===== src/rtl/prco_uart_tx.sv =====
// Debug UART transmitter: buffers core writes in a small FIFO, stalls the core when full, and serialises 8N1, LSB first.
// Define PRCO_UART_TX_PARITY_EN to insert an even-parity bit after the data bits (8E1).
module prco_uart_tx #(
  parameter int CLKS_PER_BIT = 868,
  parameter int FIFO_AW      = 2
) (
  input  logic               i_clk,
  input  logic               i_reset,
  input  logic               i_en,
  input  logic               i_ce,
  input  logic [7:0]         i_data,
  output logic               q_stall,
  output logic               q_busy,
  output logic               q_tx,
  output logic [FIFO_AW:0]   q_count
);

  localparam int DEPTH  = 2 ** FIFO_AW;
  localparam int CW     = FIFO_AW + 1;
  localparam int BAUD_W = (CLKS_PER_BIT > 2) ? $clog2(CLKS_PER_BIT) : 1;

  localparam logic [BAUD_W-1:0]  BAUD_LAST = BAUD_W'(CLKS_PER_BIT - 1);
  localparam logic [CW-1:0]      FULL      = CW'(DEPTH);
  localparam logic [CW-1:0]      CNT_ONE   = CW'(1);
  localparam logic [FIFO_AW-1:0] PTR_ONE   = FIFO_AW'(1);
  localparam logic [BAUD_W-1:0]  BAUD_ONE  = BAUD_W'(1);

  typedef enum logic [2:0] {
    S_IDLE,
    S_START,
    S_DATA,
    S_PARITY,
    S_STOP
  } state_t;

  state_t               state_q, state_d;
  logic [BAUD_W-1:0]    baud_q, baud_d;
  logic [2:0]           bit_q, bit_d;
  logic                 tx_q, tx_d;
  logic [FIFO_AW-1:0]   wr_ptr_q, wr_ptr_d;
  logic [FIFO_AW-1:0]   rd_ptr_q, rd_ptr_d;
  logic [CW-1:0]        count_q, count_d;
  logic [7:0]           shift_q, shift_d;
`ifdef PRCO_UART_TX_PARITY_EN
  logic                 parity_q, parity_d;
`endif

  logic [7:0]           mem_q [DEPTH];
  logic                 push;
  logic                 pop;
  logic                 baud_last;
  logic                 start_ok;
  logic [7:0]           fifo_head;

  assign q_stall   = (count_q == FULL);
  assign q_busy    = (state_q != S_IDLE) || (count_q != '0);
  assign q_tx      = tx_q;
  assign q_count   = count_q;

  assign push      = i_ce && !q_stall;
  assign baud_last = (baud_q == BAUD_LAST);
  assign start_ok  = i_en && (count_q != '0);
  assign fifo_head = mem_q[rd_ptr_q];

  always_comb begin
    state_d  = state_q;
    baud_d   = baud_q;
    bit_d    = bit_q;
    tx_d     = tx_q;
    shift_d  = shift_q;
    wr_ptr_d = wr_ptr_q;
    rd_ptr_d = rd_ptr_q;
    count_d  = count_q;
    pop      = 1'b0;
`ifdef PRCO_UART_TX_PARITY_EN
    parity_d = parity_q;
`endif

    case (state_q)
      S_IDLE: begin
        tx_d = 1'b1;
        if (start_ok) begin
          pop     = 1'b1;
          state_d = S_START;
          baud_d  = '0;
          tx_d    = 1'b0;
        end
      end

      S_START: begin
        if (baud_last) begin
          baud_d  = '0;
          bit_d   = '0;
          state_d = S_DATA;
          tx_d    = shift_q[0];
        end else begin
          baud_d = baud_q + BAUD_ONE;
        end
      end

      S_DATA: begin
        if (baud_last) begin
          baud_d = '0;
          if (bit_q == 3'd7) begin
`ifdef PRCO_UART_TX_PARITY_EN
            state_d = S_PARITY;
            tx_d    = parity_q;
`else
            state_d = S_STOP;
            tx_d    = 1'b1;
`endif
          end else begin
            bit_d   = bit_q + 3'd1;
            shift_d = {1'b0, shift_q[7:1]};
            tx_d    = shift_q[1];
          end
        end else begin
          baud_d = baud_q + BAUD_ONE;
        end
      end

`ifdef PRCO_UART_TX_PARITY_EN
      S_PARITY: begin
        if (baud_last) begin
          baud_d  = '0;
          state_d = S_STOP;
          tx_d    = 1'b1;
        end else begin
          baud_d = baud_q + BAUD_ONE;
        end
      end
`endif

      S_STOP: begin
        if (baud_last) begin
          baud_d = '0;
          // Chain straight into the next start bit so queued bytes leave with no idle gap.
          if (start_ok) begin
            pop     = 1'b1;
            state_d = S_START;
            tx_d    = 1'b0;
          end else begin
            state_d = S_IDLE;
            tx_d    = 1'b1;
          end
        end else begin
          baud_d = baud_q + BAUD_ONE;
        end
      end

      default: begin
        state_d = S_IDLE;
        baud_d  = '0;
        tx_d    = 1'b1;
      end
    endcase

    if (pop) begin
      shift_d  = fifo_head;
      rd_ptr_d = rd_ptr_q + PTR_ONE;
`ifdef PRCO_UART_TX_PARITY_EN
      parity_d = ^fifo_head;
`endif
    end

    if (push) begin
      wr_ptr_d = wr_ptr_q + PTR_ONE;
    end

    // Stall comes from the registered count, so a pop never frees a slot within the same cycle.
    case ({push, pop})
      2'b10:   count_d = count_q + CNT_ONE;
      2'b01:   count_d = count_q - CNT_ONE;
      default: count_d = count_q;
    endcase
  end

  always_ff @(posedge i_clk or posedge i_reset) begin
    if (i_reset) begin
      state_q  <= S_IDLE;
      baud_q   <= '0;
      bit_q    <= '0;
      tx_q     <= 1'b1;
      wr_ptr_q <= '0;
      rd_ptr_q <= '0;
      count_q  <= '0;
    end else begin
      state_q  <= state_d;
      baud_q   <= baud_d;
      bit_q    <= bit_d;
      tx_q     <= tx_d;
      wr_ptr_q <= wr_ptr_d;
      rd_ptr_q <= rd_ptr_d;
      count_q  <= count_d;
    end
  end

  // Datapath storage carries no reset; it is only ever read after being written.
  always_ff @(posedge i_clk) begin
    shift_q <= shift_d;
`ifdef PRCO_UART_TX_PARITY_EN
    parity_q <= parity_d;
`endif
    if (push) begin
      mem_q[wr_ptr_q] <= i_data;
    end
  end

endmodule


===== config.mk =====
export PLATFORM = asap7
export DESIGN_NAME = prco_uart_tx
export DESIGN_NICKNAME = d
export VERILOG_FILES = /design/src/rtl/prco_uart_tx.sv
export SDC_FILE = /design/constraint.sdc
export NUM_CORES = 1
export LEC_CHECK = 0
export BUFFER_PORTS_ARGS = -buffer_cell BUFx2_ASAP7_75t_R
export CORE_ASPECT_RATIO = 1.25
export CORE_MARGIN = 1
export CORE_UTILIZATION = 45
export CORNER = WC
export DETAILED_ROUTE_END_ITERATION = 12
export PLACE_DENSITY_LB_ADDON = 0.05
export REMOVE_ABC_BUFFERS = 1
export SETUP_SLACK_MARGIN = 10.0
export SYNTH_ARGS = -nofsm -noshare
export SYNTH_HDL_FRONTEND = slang
export SYNTH_SLANG_ARGS = --single-unit

===== constraint.sdc =====
# times in ps, capacitances in fF
create_clock -name i_clk -period 1155 [get_ports i_clk]
set_input_delay 231 -clock i_clk [delete_from_list [all_inputs] [get_ports i_clk]]
set_output_delay 231 -clock i_clk [all_outputs]
set_load 2 [all_outputs]

==> results of run 1 <==
==> final cells by class <==
cell class                      instances  share of cell area [%]
Multi-Input combinational cell        229                   44.92
Sequential cell                        64                   39.71
Tap cell                               84                   4.685
Inverter                               38                   3.179
Clock buffer                           15                   2.761
Timing Repair Buffer                   19                   2.649
Tie cell                               24                   2.008
Clock inverter                          1                 0.08366
==> cells in the mapped netlist <==
library cell  count
BUFx6f            3
AND5x2            1
AO32x1            1
NAND2x1          20
OA31x2            1
OR4x1             3
AO221x1           4
XOR2x2            2
AOI211x1          1
OA211x2          23
BUFx3             7
AND4x2            1
AND4x1           14
OA21x2            6
DFFASRHQNx1      24
AND3x1           17
TIEHIx1           1
INVx1            38
XNOR2x1           2
NOR2x1           30
BUFx4f            4
OR3x1             9
AO21x1           54
AOI21x1          10
NAND3x1           1
OAI22x1           1
XNOR2x2           6
AOI22x1           1
DFFHQNx1         40
NAND3x2           1
AND2x2           11
OR2x2             1
NAND2x2           2
BUFx2             8
OAI21x1           6
==> power groups by stage <==
stage | combinational [mW] | sequential [mW] | clock, mW
after floorplan | 0.0466 | 0.0880 | 0
after global placement | 0.0527 | 0.0894 | 0
after detailed placement | 0.0532 | 0.0894 | 0
after CTS | 0.0535 | 0.0877 | 0.0337
after global routing | 0.0567 | 0.0889 | 0.0354
final | 0.0533 | 0.0876 | 0.0328
==> cell families (layout without fill, tap and decap cells) <==
kind of cell | count (synthesis) | count (layout) | synth area share (%)
AOI/OAI and AO/OA | 108 | 108 | 23.45
DFF | 64 | 64 | 43.20
and+or+nand+nor | 111 | 111 | 22.03
buffers and inverters | 60 | 73 | 7.828
other | 1 | 24 | 0.09102
xor gates and xnor gates | 10 | 10 | 3.398
==> flip-flops by register name, summed over array words and instances (netlist names) <==
name	cells
baud_q	10
q_count	3
bit_q	3
mem_q	32
q_tx	1
wr_ptr_q	2
state_q	3
shift_q	8
rd_ptr_q	2
==> critical path: stages, from the launching register on <==
cell         delay, ps
DFFASRHQNx1        147
AND3x1              72
NAND2x1             17
BUFx2               34
==> routing by layer <==
metal  track usage, %  up-vias
M5              2.580        0
M6                  0        0
M7                  0        -
M2              15.47     1761
M3              14.88      102
M1                  -     1250
M4              1.858       21
==> worst min path at each step <==
| stage | to | start | slack [ps] |
|---|---|---|---|
| after floorplan | q_tx$_DFFE_PP1P_ | q_tx$_DFFE_PP1P_ | 79 |
| after global placement | q_tx$_DFFE_PP1P_ | q_tx$_DFFE_PP1P_ | 83 |
| after detailed placement | q_tx$_DFFE_PP1P_ | q_tx$_DFFE_PP1P_ | 84 |
| after CTS | q_tx$_DFFE_PP1P_ | q_tx$_DFFE_PP1P_ | 84 |
| after global routing | q_tx$_DFFE_PP1P_ | q_tx$_DFFE_PP1P_ | 89 |
| final | q_tx$_DFFE_PP1P_ | q_tx$_DFFE_PP1P_ | 83 |
==> results.md, run 1 <==
* Outcome: finished, final reports clean
* Die ar. at ~150 sq um
* Die Span Y at 13.55 um
* Area Growth Syn to Fin at 8.798%
* Final worst setup slack at 564.0 ps
* FF/Latch Area at 20.76 sq um
* H-tree depth at 3
* Via count at 3134
* Synth cell types at 35
* CP endpoint: q_busy
* Vias per cell at about 6.6
* Final Slew Violations at 0
* Global-route wire length before repair at 1374 um
* TritonCTS clock tree: built
* Final period utilization at around half
* Total leakage power at 572.9 nW
* Setup Crit Path Kind: flip-flop to output port
* Core ar. at 104.1 sq um
* Die width at roughly 11 um
* Reg2Reg Depth at 5
* Placed Instance Area at 50.80 sq um
* Sw frac at 30.94%
* Post-CTS setup buffer count at 0
* Final WL at 822 um
* Skew final at roughly 5.4 ps
* Post-layout nets at 397
* Post-CTS Hold Buffers at 0
* Hold WS at 83.23 ps
* Max Freq at 1.692 GHz
* Final setup fails at 0
* Share of cells above drive strength 1 at 22.82%
* Post-route setup TNS at 0 ps
* Initial Util at a little under half
* Power Dens Cells at between 3000 and 4000 mW/mm^2
* Max-cap viol count at 0
* Number of antenna diodes at 0
* Slew headroom at 30.76%
* Max Used Layer: M5
* Total Power at 0.1737 mW
* Fill cells at 554
* Clock Tree Buf Depth at 2
* CTS sink cnt at 64
* Internal power at 0.1194 mW
* Worst-Skew Late Latency at 88 ps
* Largest net degree at the start of global routing at 34
* DRC viols at 0
* IO buf count at 17
* Hold Vio Cnt, Final at 0
* Clock Power Share at 18.9%
* Top-area cell type share of the netlist area at 24.27%
* Yosys reg bits at 64
* Area of the multi-input gates at 23.49 sq um
* Worst-Margin Slew at between 200 and 250 ps
* VDD IR max at 1.080 mV
* R2R setup slack at approximately 640 ps
* M3 WL post-DR at about 430 um
* CP Capture Type: output port
* Post-synth design cell area at between 40 and 50 sq um
* Drt first pass iters at 3
* Total track usage at ~7.1%
* Root Buffer: BUFx4
* Synth Area per Inst at 0.1358 sq um
* Most frequent cells in the layout: AO21x1, DFFHQNx1, INVx1, NOR2x1
* Synth area leader: DFFHQNx1
* Req. time, crit path at 924 ps
* Post-Place Setup Slack at a little under 600 ps
* Fin crit period at 591.0 ps
* Final Util at about 50%
* Post-synthesis cell count at 354
* Min-delay worst type: flip-flop to flip-flop
* Global route overflow at 0
* Initial DRC count at 65
* RSZ-0062 raised after global routing: no
* I/O pin count at 18
* Post-CTS Resized at 0
* WL per Instance at 1.734 um
* Critical Path AT at 360 ps
* ANT nets after route at 0
* Cells on Worst Hold Path at 1
* Syn. warnings at 1
* CP Max Fanout at 9
* Clk slew on worst S/H paths at 30 ps
* CTS buffer count at 9
* Startpoint Class: flip-flop
* Area contributors post-synth: DFFHQNx1, DFFASRHQNx1, AO21x1
* Detailed-routed wire length on M4 at 41 um
* Worst reg2reg path endpoint: mem_q[2][0]$_DFFE_PP_
* CP Launch Point: q_count[0]$_DFFE_PP0P_
* Row Count at 42
* Routability Congestion at 0.5384
* Reg-to-Reg Start: q_count[0]$_DFFE_PP0P_
* Layout Cells excl Fill at 474
* Sequential share of power at 50.4%
* NetSw at around 0.054 mW
* Logic pwr share at 30.7%
* Fin area at ~52 sq um
* Vias in the first global route at 2898
* DRT M2 WL at 331 um
* Register area share after synthesis at between 40% and 50%
* Placed insts at 458
* Most common library cell in the layout ignoring fill and taps: AO21x1
* Hpwl dp at about 590 um
Power figures use the tool's default switching activity.
==> inputs of run 2 (changes only) <==
- clock period: 1155 -> 570 ps (I/O delays scaled with it)
==> run 2 against run 1 <==
  * Final area increased by 0.67%
  * Total power increased by 110%
  * Count of clock-buffer cells in the layout increased by 1
  * Combinational power increased by 110%
==> results.md, run 2 (synthesis results as in run 1) <==
* M4 Usage GRT at 1.885% (+0.027 points)
* Req. time, crit path at 456 ps (-468 ps)
* Final WL at 833 um (+1.3%)
* Critical Path AT at 359 ps (about the same)
* Min-delay src: i_data[4]
* H-tree depth at 3 (unchanged)
* Min-delay worst type: input port to flip-flop
* Slew headroom at 34.17% (+3.4 points)
* Final Slew Violations at 0 (unchanged)
* Reg-to-Reg Start: baud_q[0]$_DFFE_PP0P_
* Max-cap viol count at 0 (unchanged)
* Max Freq at 2.113 GHz
* Fill cells at 593 (+7.0%)
* Die Span Y at 13.55 um (unchanged)
* Vias in the first global route at 2827 (-2.4%)
* Clock Power Share at 19.3% (+0.4 points)
* Area of the multi-input gates at 23.49 sq um (unchanged)
* Hold Vio Cnt, Final at 0 (unchanged)
* I/O pin count at 18 (unchanged)
* Bufs and invs on worst path at 1 (unchanged)
* TritonCTS clock tree: built
* RSZ-0062 raised after global routing: no
* Number of antenna diodes at 0 (unchanged)
* NetSw at 0.1109 mW (+110%)
* DRC viols at 0 (unchanged)
* Drt first pass iters at 4 (+1)
* Post-CTS Resized at 0 (unchanged)
* Die ar. at 152.4 sq um (unchanged)
* Post-CTS setup buffer count at 0 (unchanged)
* Worst-Skew Late Latency at 89 ps (about the same)
* Power Dens Cells at 6781 mW/mm^2 (+100%)
* Area Growth Syn to Fin at 9.526%
* Logic pwr share at 31.5% (+0.8 points)
* Share of cells above drive strength 1 at 23.86% (+1.0 points)
* CTS buffer count at 9 (unchanged)
* GR Layer Usage M3 at 14.59% (-0.28 points)
* Initial Util at 46.16% (unchanged)
* Final setup fails at 0 (unchanged)
* Fin area at 52.63 sq um (+0.67%)
* Worst-Margin Slew at 210.7 ps (-10.91 ps)
* Initial DRC count at 92 (+42%)
* Worst reg2reg path endpoint: q_count[0]$_DFFE_PP0P_
* Final period utilization at slightly above 80%
* Most frequent cells in the layout: AO21x1, DFFHQNx1, INVx1, NOR2x1, BUFx2
* FF/Latch Area at 20.76 sq um (unchanged)
* Cells along the critical path: AND3x1 > NAND2x1 > BUFx2
* CP top delay family: flip-flops
* Post-layout nets at 401 (+1.0%)
* Post-route setup TNS at 0 ps (unchanged)
* Most used routing layer: M2
* Fin crit period at about 470 ps
* M3 WL post-DR at 425 um (-0.70%)
* Most common library cell in the layout ignoring fill and taps: AO21x1
* Hold endpoint: mem_q[1][4]$_DFFE_PP_
* Global route overflow at 0 (unchanged)
* Detailed-routed wire length on M4 at 42 um (+2.4%)
* Internal power at 0.2454 mW (+110%)
* WL per Instance at 1.743 um (+0.49%)
* Placed insts at 462 (+0.87%)
* Slowest CP cell: DFFASRHQNx1
* Reg2Reg Depth at 5 (unchanged)
* Post-CTS Hold Buffers at 0 (unchanged)
* Row Count at 42 (unchanged)
* Via count at 3132 (-0.064%)
* Largest net degree at the start of global routing at 34 (unchanged)
* Sequential share of power at 49.2% (-1.2 points)
* Startpoint Class: flip-flop
* CP Capture Type: output port
* Vias per cell at 6.552 (-0.90%)
* Critical Path Max Stage Delay at 150 ps (+3 ps)
* Total track usage at 7.099% (-0.047 points)
* Routability Congestion at 0.5176 (-3.9%)
* Layout Cells excl Fill at 478 (+0.84%)
* Hpwl dp at 593.3 um (+0.24%)
* Setup Crit Path Kind: flip-flop to output port
* DRT M2 WL at 347 um (+4.8%)
* Outcome: finished, final reports clean
* Core ar. at 104.1 sq um (unchanged)
* Root Buffer: BUFx4
* Clock Tree Buf Depth at 2 (unchanged)
* CP Max Fanout at 11 (+2)
* GR Layer Usage M2 at 15.89% (+0.42 points)
* Largest regs: mem_q x32, baud_q x10, shift_q x8
* Sw frac at 31.08% (+0.14 points)
* Total leakage power at 580.5 nW (+1.3%)
* Die width at 11.24 um (unchanged)
* Flip-flop count of the largest register after layout at 32 (unchanged)
* VDD IR max at 1.818 mV (+68%)
* Cells on Worst Hold Path at 2 (+1)
* ANT nets after route at 0 (unchanged)
* IO buf count at 17 (unchanged)
* Skew final at 6.449 ps (+1.094 ps)
* R2R setup slack at 97 ps (-545 ps)
* CTS sink cnt at 64 (unchanged)
* Global-route wire length before repair at 1362 um (-0.87%)
* Placed Instance Area at 51.09 sq um (+0.57%)
* Clk slew on worst S/H paths at 32 ps (+2 ps)
* Top reg by flops: mem_q
## run 2: cell types whose count changed in the layout (fill, tap and decap cells not counted)
cell / previous run / this run
BUFx2: 23 / 27
INVx1: 39 / 38
BUFx4: 9 / 10
## run 2: power by group through the flow
stage	combinational [mW]	clock (mW)	sequential [mW]
2_1_floorplan	0.0941	0	0.178
3_3_place_gp	0.112	0	0.179
3_5_place_dp	0.112	0	0.179
4_1_cts	0.113	0.0705	0.176
5_1_grt	0.119	0.0739	0.178
6_report	0.112	0.0690	0.175
## run 2: layer usage
layer  vias to the layer above  part of all wire [%]
M1                        1259                     -
M2                        1759                    42
M3                          94                    51
M4                          20                   5.0
M5                           0                   2.0
M6                           0                     0
M7                           -                     0
## run 2: how the worst max path moves through the flow
stage,cells past startpoint,startpoint,to
after detailed placement,5,baud_q[0]$_DFFE_PP0P_,q_count[0]$_DFFE_PP0P_
after global placement,5,baud_q[0]$_DFFE_PP0P_,q_count[0]$_DFFE_PP0P_
final,3,state_q[2]$_DFFE_PP0P_,q_busy
after floorplan,5,q_count[0]$_DFFE_PP0P_,mem_q[1][0]$_DFFE_PP_
after CTS,5,baud_q[0]$_DFFE_PP0P_,q_count[0]$_DFFE_PP0P_
after global routing,5,baud_q[0]$_DFFE_PP0P_,q_count[0]$_DFFE_PP0P_
## run 2: area by class of cell
type | count | area share (%)
inverters | 38 | 3.158
well taps | 84 | 4.654
multi-input cells | 229 | 44.63
tie cells | 24 | 1.994
flip-flops and latches | 64 | 39.45
repair buffers | 23 | 3.186
clock buffers | 16 | 2.936
## run 2: metrics by stage
stage | utilization (%) | hold WS (ps) | power (mW) | setup WS [ps]
global route | 50.56 | 57.28 | 0.3706 | 76.10
finish | 50.56 | 62.00 | 0.3569 | 96.84
floorplan | - | 79.17 | 0.2722 | 116.6
global placement | 49.08 | 83.10 | 0.2907 | 104.7
detailed placement | 49.08 | 82.91 | 0.2912 | 97.95
CTS | 50.56 | 59.32 | 0.3591 | 92.65
==> inputs of run 3 (changes only) <==
- clock period: 570 -> 400 ps (I/O delays scaled with it)
==> run 3 against run 2 <==
  * Worst hold slack got worse by 37 ps
  * Sequential power is 39% higher
  * Total power grew 47%
  * First-iteration DRC count decreased by 5.4%
  * Register-to-register slack lost 88 ps
  * Routed wire length up 5.6%
  * Die area unchanged
  * Utilization up 5.6 points
  * Cell count increased by 12%
  * Critical path type unchanged
  * Combinational power grew 61%
  * Largest cell class unchanged
  * Count of clock-buffer cells in the layout is 4 lower
==> results.md, run 3 (synthesis results as in run 1) <==
* Setup Crit Path Kind: flip-flop to output port
* DRC viols at 0 (unchanged)
* Worst-Skew Late Latency at 90 ps (about the same)
* Vias per cell at 6.240 (-4.8%)
* Final Slew Violations at 0 (unchanged)
* Initial DRC count at 87 (-5.4%)
* Startpoint Class: flip-flop
* Clk slew on worst S/H paths at 33 ps (about the same)
* Final WL at 880 um (+5.6%)
* Req. time, crit path at 320 ps (-136 ps)
* Routability Congestion at 0.5160 (-0.31%)
* Most common library cell in the layout ignoring fill and taps: BUFx2
* Share of cells above drive strength 1 at 35.10% (+11 points)
* Global route overflow at 0 (unchanged)
* TritonCTS clock tree: built
* Min-delay worst type: input port to flip-flop
* Power Dens Cells at 8989 mW/mm^2 (+33%)
* CP Capture Type: output port
* Largest regs: mem_q x32, baud_q x10, shift_q x8
* Slew headroom at 67.20% (+33 points)
* Most frequent cells in the layout: BUFx2, AO21x1, DFFHQNx1, INVx1, NOR2x1
* Post-layout nets at 460 (+15%)
* H-tree depth at 3 (unchanged)
* Die ar. at 152.4 sq um (unchanged)
* Sequential share of power at 46.5% (-2.7 points)
* Sw frac at 31.17% (+0.089 points)
* Largest net degree at the start of global routing at 34 (unchanged)
* Fill cells at 587 (-1.0%)
* Clock Power Share at 19.2% (about the same)
* Post-CTS Hold Buffers at 0 (unchanged)
* Logic pwr share at 34.3% (+2.8 points)
* CP Max Fanout at 4 (-7)
* Total leakage power at 755.5 nW (+30%)
* Hold Vio Cnt, Final at 0 (unchanged)
* Vias in the first global route at 3194 (+13%)
* CTS buffer count at 9 (unchanged)
* Fin crit period at 397.8 ps
* Initial Util at 46.16% (unchanged)
* Flip-flop count of the largest register after layout at 32 (unchanged)
* NetSw at 0.1637 mW (+48%)
* Outcome: finished, final reports clean
* Die Span Y at 13.55 um (unchanged)
* ANT nets after route at 0 (unchanged)
* Number of antenna diodes at 0 (unchanged)
* Final Util at 56.13% (+5.6 points)
* WL per Instance at 1.639 um (-6.0%)
* Hpwl dp at 611.5 um (+3.1%)
* IO buf count at 17 (unchanged)
* Via count at 3351 (+7.0%)
* Max-cap viol count at 0 (unchanged)
* Row Count at 42 (unchanged)
* Drt first pass iters at 3 (-1)
* Skew final at 6.284 ps (-0.1649 ps)
* Final period utilization at 99.45%
* Post-route setup TNS at 0 ps (unchanged)
* I/O pin count at 18 (unchanged)
* Max Freq at 2.514 GHz
* Area Growth Syn to Fin at 21.60%
* Core ar. at 104.1 sq um (unchanged)
* Global-route wire length before repair at 1451 um (+6.5%)
* Die width at 11.24 um (unchanged)
* Top reg by flops: mem_q
* CTS sink cnt at 64 (unchanged)
* Total track usage at 7.529% (+0.43 points)
* Final setup fails at 0 (unchanged)
* RSZ-0062 raised after global routing: yes
* Clock Tree Buf Depth at 2 (unchanged)
* Critical Path AT at 318 ps (-41 ps)
* Internal power at 0.3608 mW (+47%)
* Root Buffer: BUFx4
* Hold WS at 25.08 ps (-36.91 ps)
* Worst-Margin Slew at 105.0 ps (-105.7 ps)
* VDD IR max at 2.611 mV (+44%)
-- run 3: changes by cell type in the layout (fill, tap and decap cells not counted), sizes merged --
cell	before	now
BUF	39	94
INV	38	42
-- run 3: worst max-delay path, stage by stage, from the launching register on --
cell         delay, ps
DFFASRHQNx1        114
AND3x1              42
BUFx3               29
NAND2x1             14
BUFx3               29
-- run 3: through the flow --
step	total power [mW]	cells	area [sq um]	setup WS, ps
floorplan	0.3877	355	46.96	-53.43
global placement	0.4242	496	54.09	4.719
detailed placement	0.4254	496	54.09	2.099
CTS	0.5248	521	56.51	3.747
global route	0.5458	537	58.44	-10.89
finish	0.5253	537	58.44	2.206
-- run 3: layer usage --
metal  vias to the layer above  routed length, um  global-route usage (%)
M3                          88                458                   15.83
M5                           0                 25                   3.074
M7                           -                  0                       0
M2                        1863                359                   16.02
M1                        1377                  -                       -
M6                           0                  0                       0
M4                          23                 37                   1.696
-- run 3: final timing paths --
check | startpoint | to | slack, ps | cells after the start
min reg2reg | q_tx$_DFFE_PP1P_ | q_tx$_DFFE_PP1P_ | 86 | 1
max | state_q[1]$_DFFE_PP0P_ | q_busy | 2 | 4
max reg2reg | state_q[1]$_DFFE_PP0P_ | baud_q[8]$_DFFE_PP0P_ | 9 | 6
max in group asynchronous | i_reset | q_tx$_DFFE_PP1P_ | 313 | 3
min in group asynchronous | i_reset | rd_ptr_q[0]$_DFFE_PP0P_ | 27 | 3
min | i_data[7] | mem_q[0][7]$_DFFE_PP_ | 25 | 2
-- run 3: cell type report --
type                       instances  area [sq um]  area share, %
clock buffer                      12         1.312          2.246
clock inverter                     4        0.2624         0.4491
inverter                          38         1.691          2.894
multi-input combinational        229         23.71          40.57
sequential                        64         20.76          35.53
tap                               84         2.449          4.192
tie                               24         1.050          1.796
timing repair buffer              82         7.203          12.33
-- run 3: repair_timing --
item / CTS / global route
pin swaps: 4 / 22
gates cloned: 0 / 0
endpoints found under the hold margin: 0 / 0
endpoints found under the setup margin: 20 / 42
gates resized for setup: 7 / 22
setup buffers: 9 / 17
-- run 3: power groups by stage --
stage | Combinational (mW) | Clock (mW) | Sequential [mW]
final | 0.180 | 0.101 | 0.244
after floorplan | 0.134 | 0 | 0.254
after CTS | 0.177 | 0.103 | 0.245
after global placement | 0.175 | 0 | 0.249
after global routing | 0.191 | 0.108 | 0.247
after detailed placement | 0.176 | 0 | 0.250
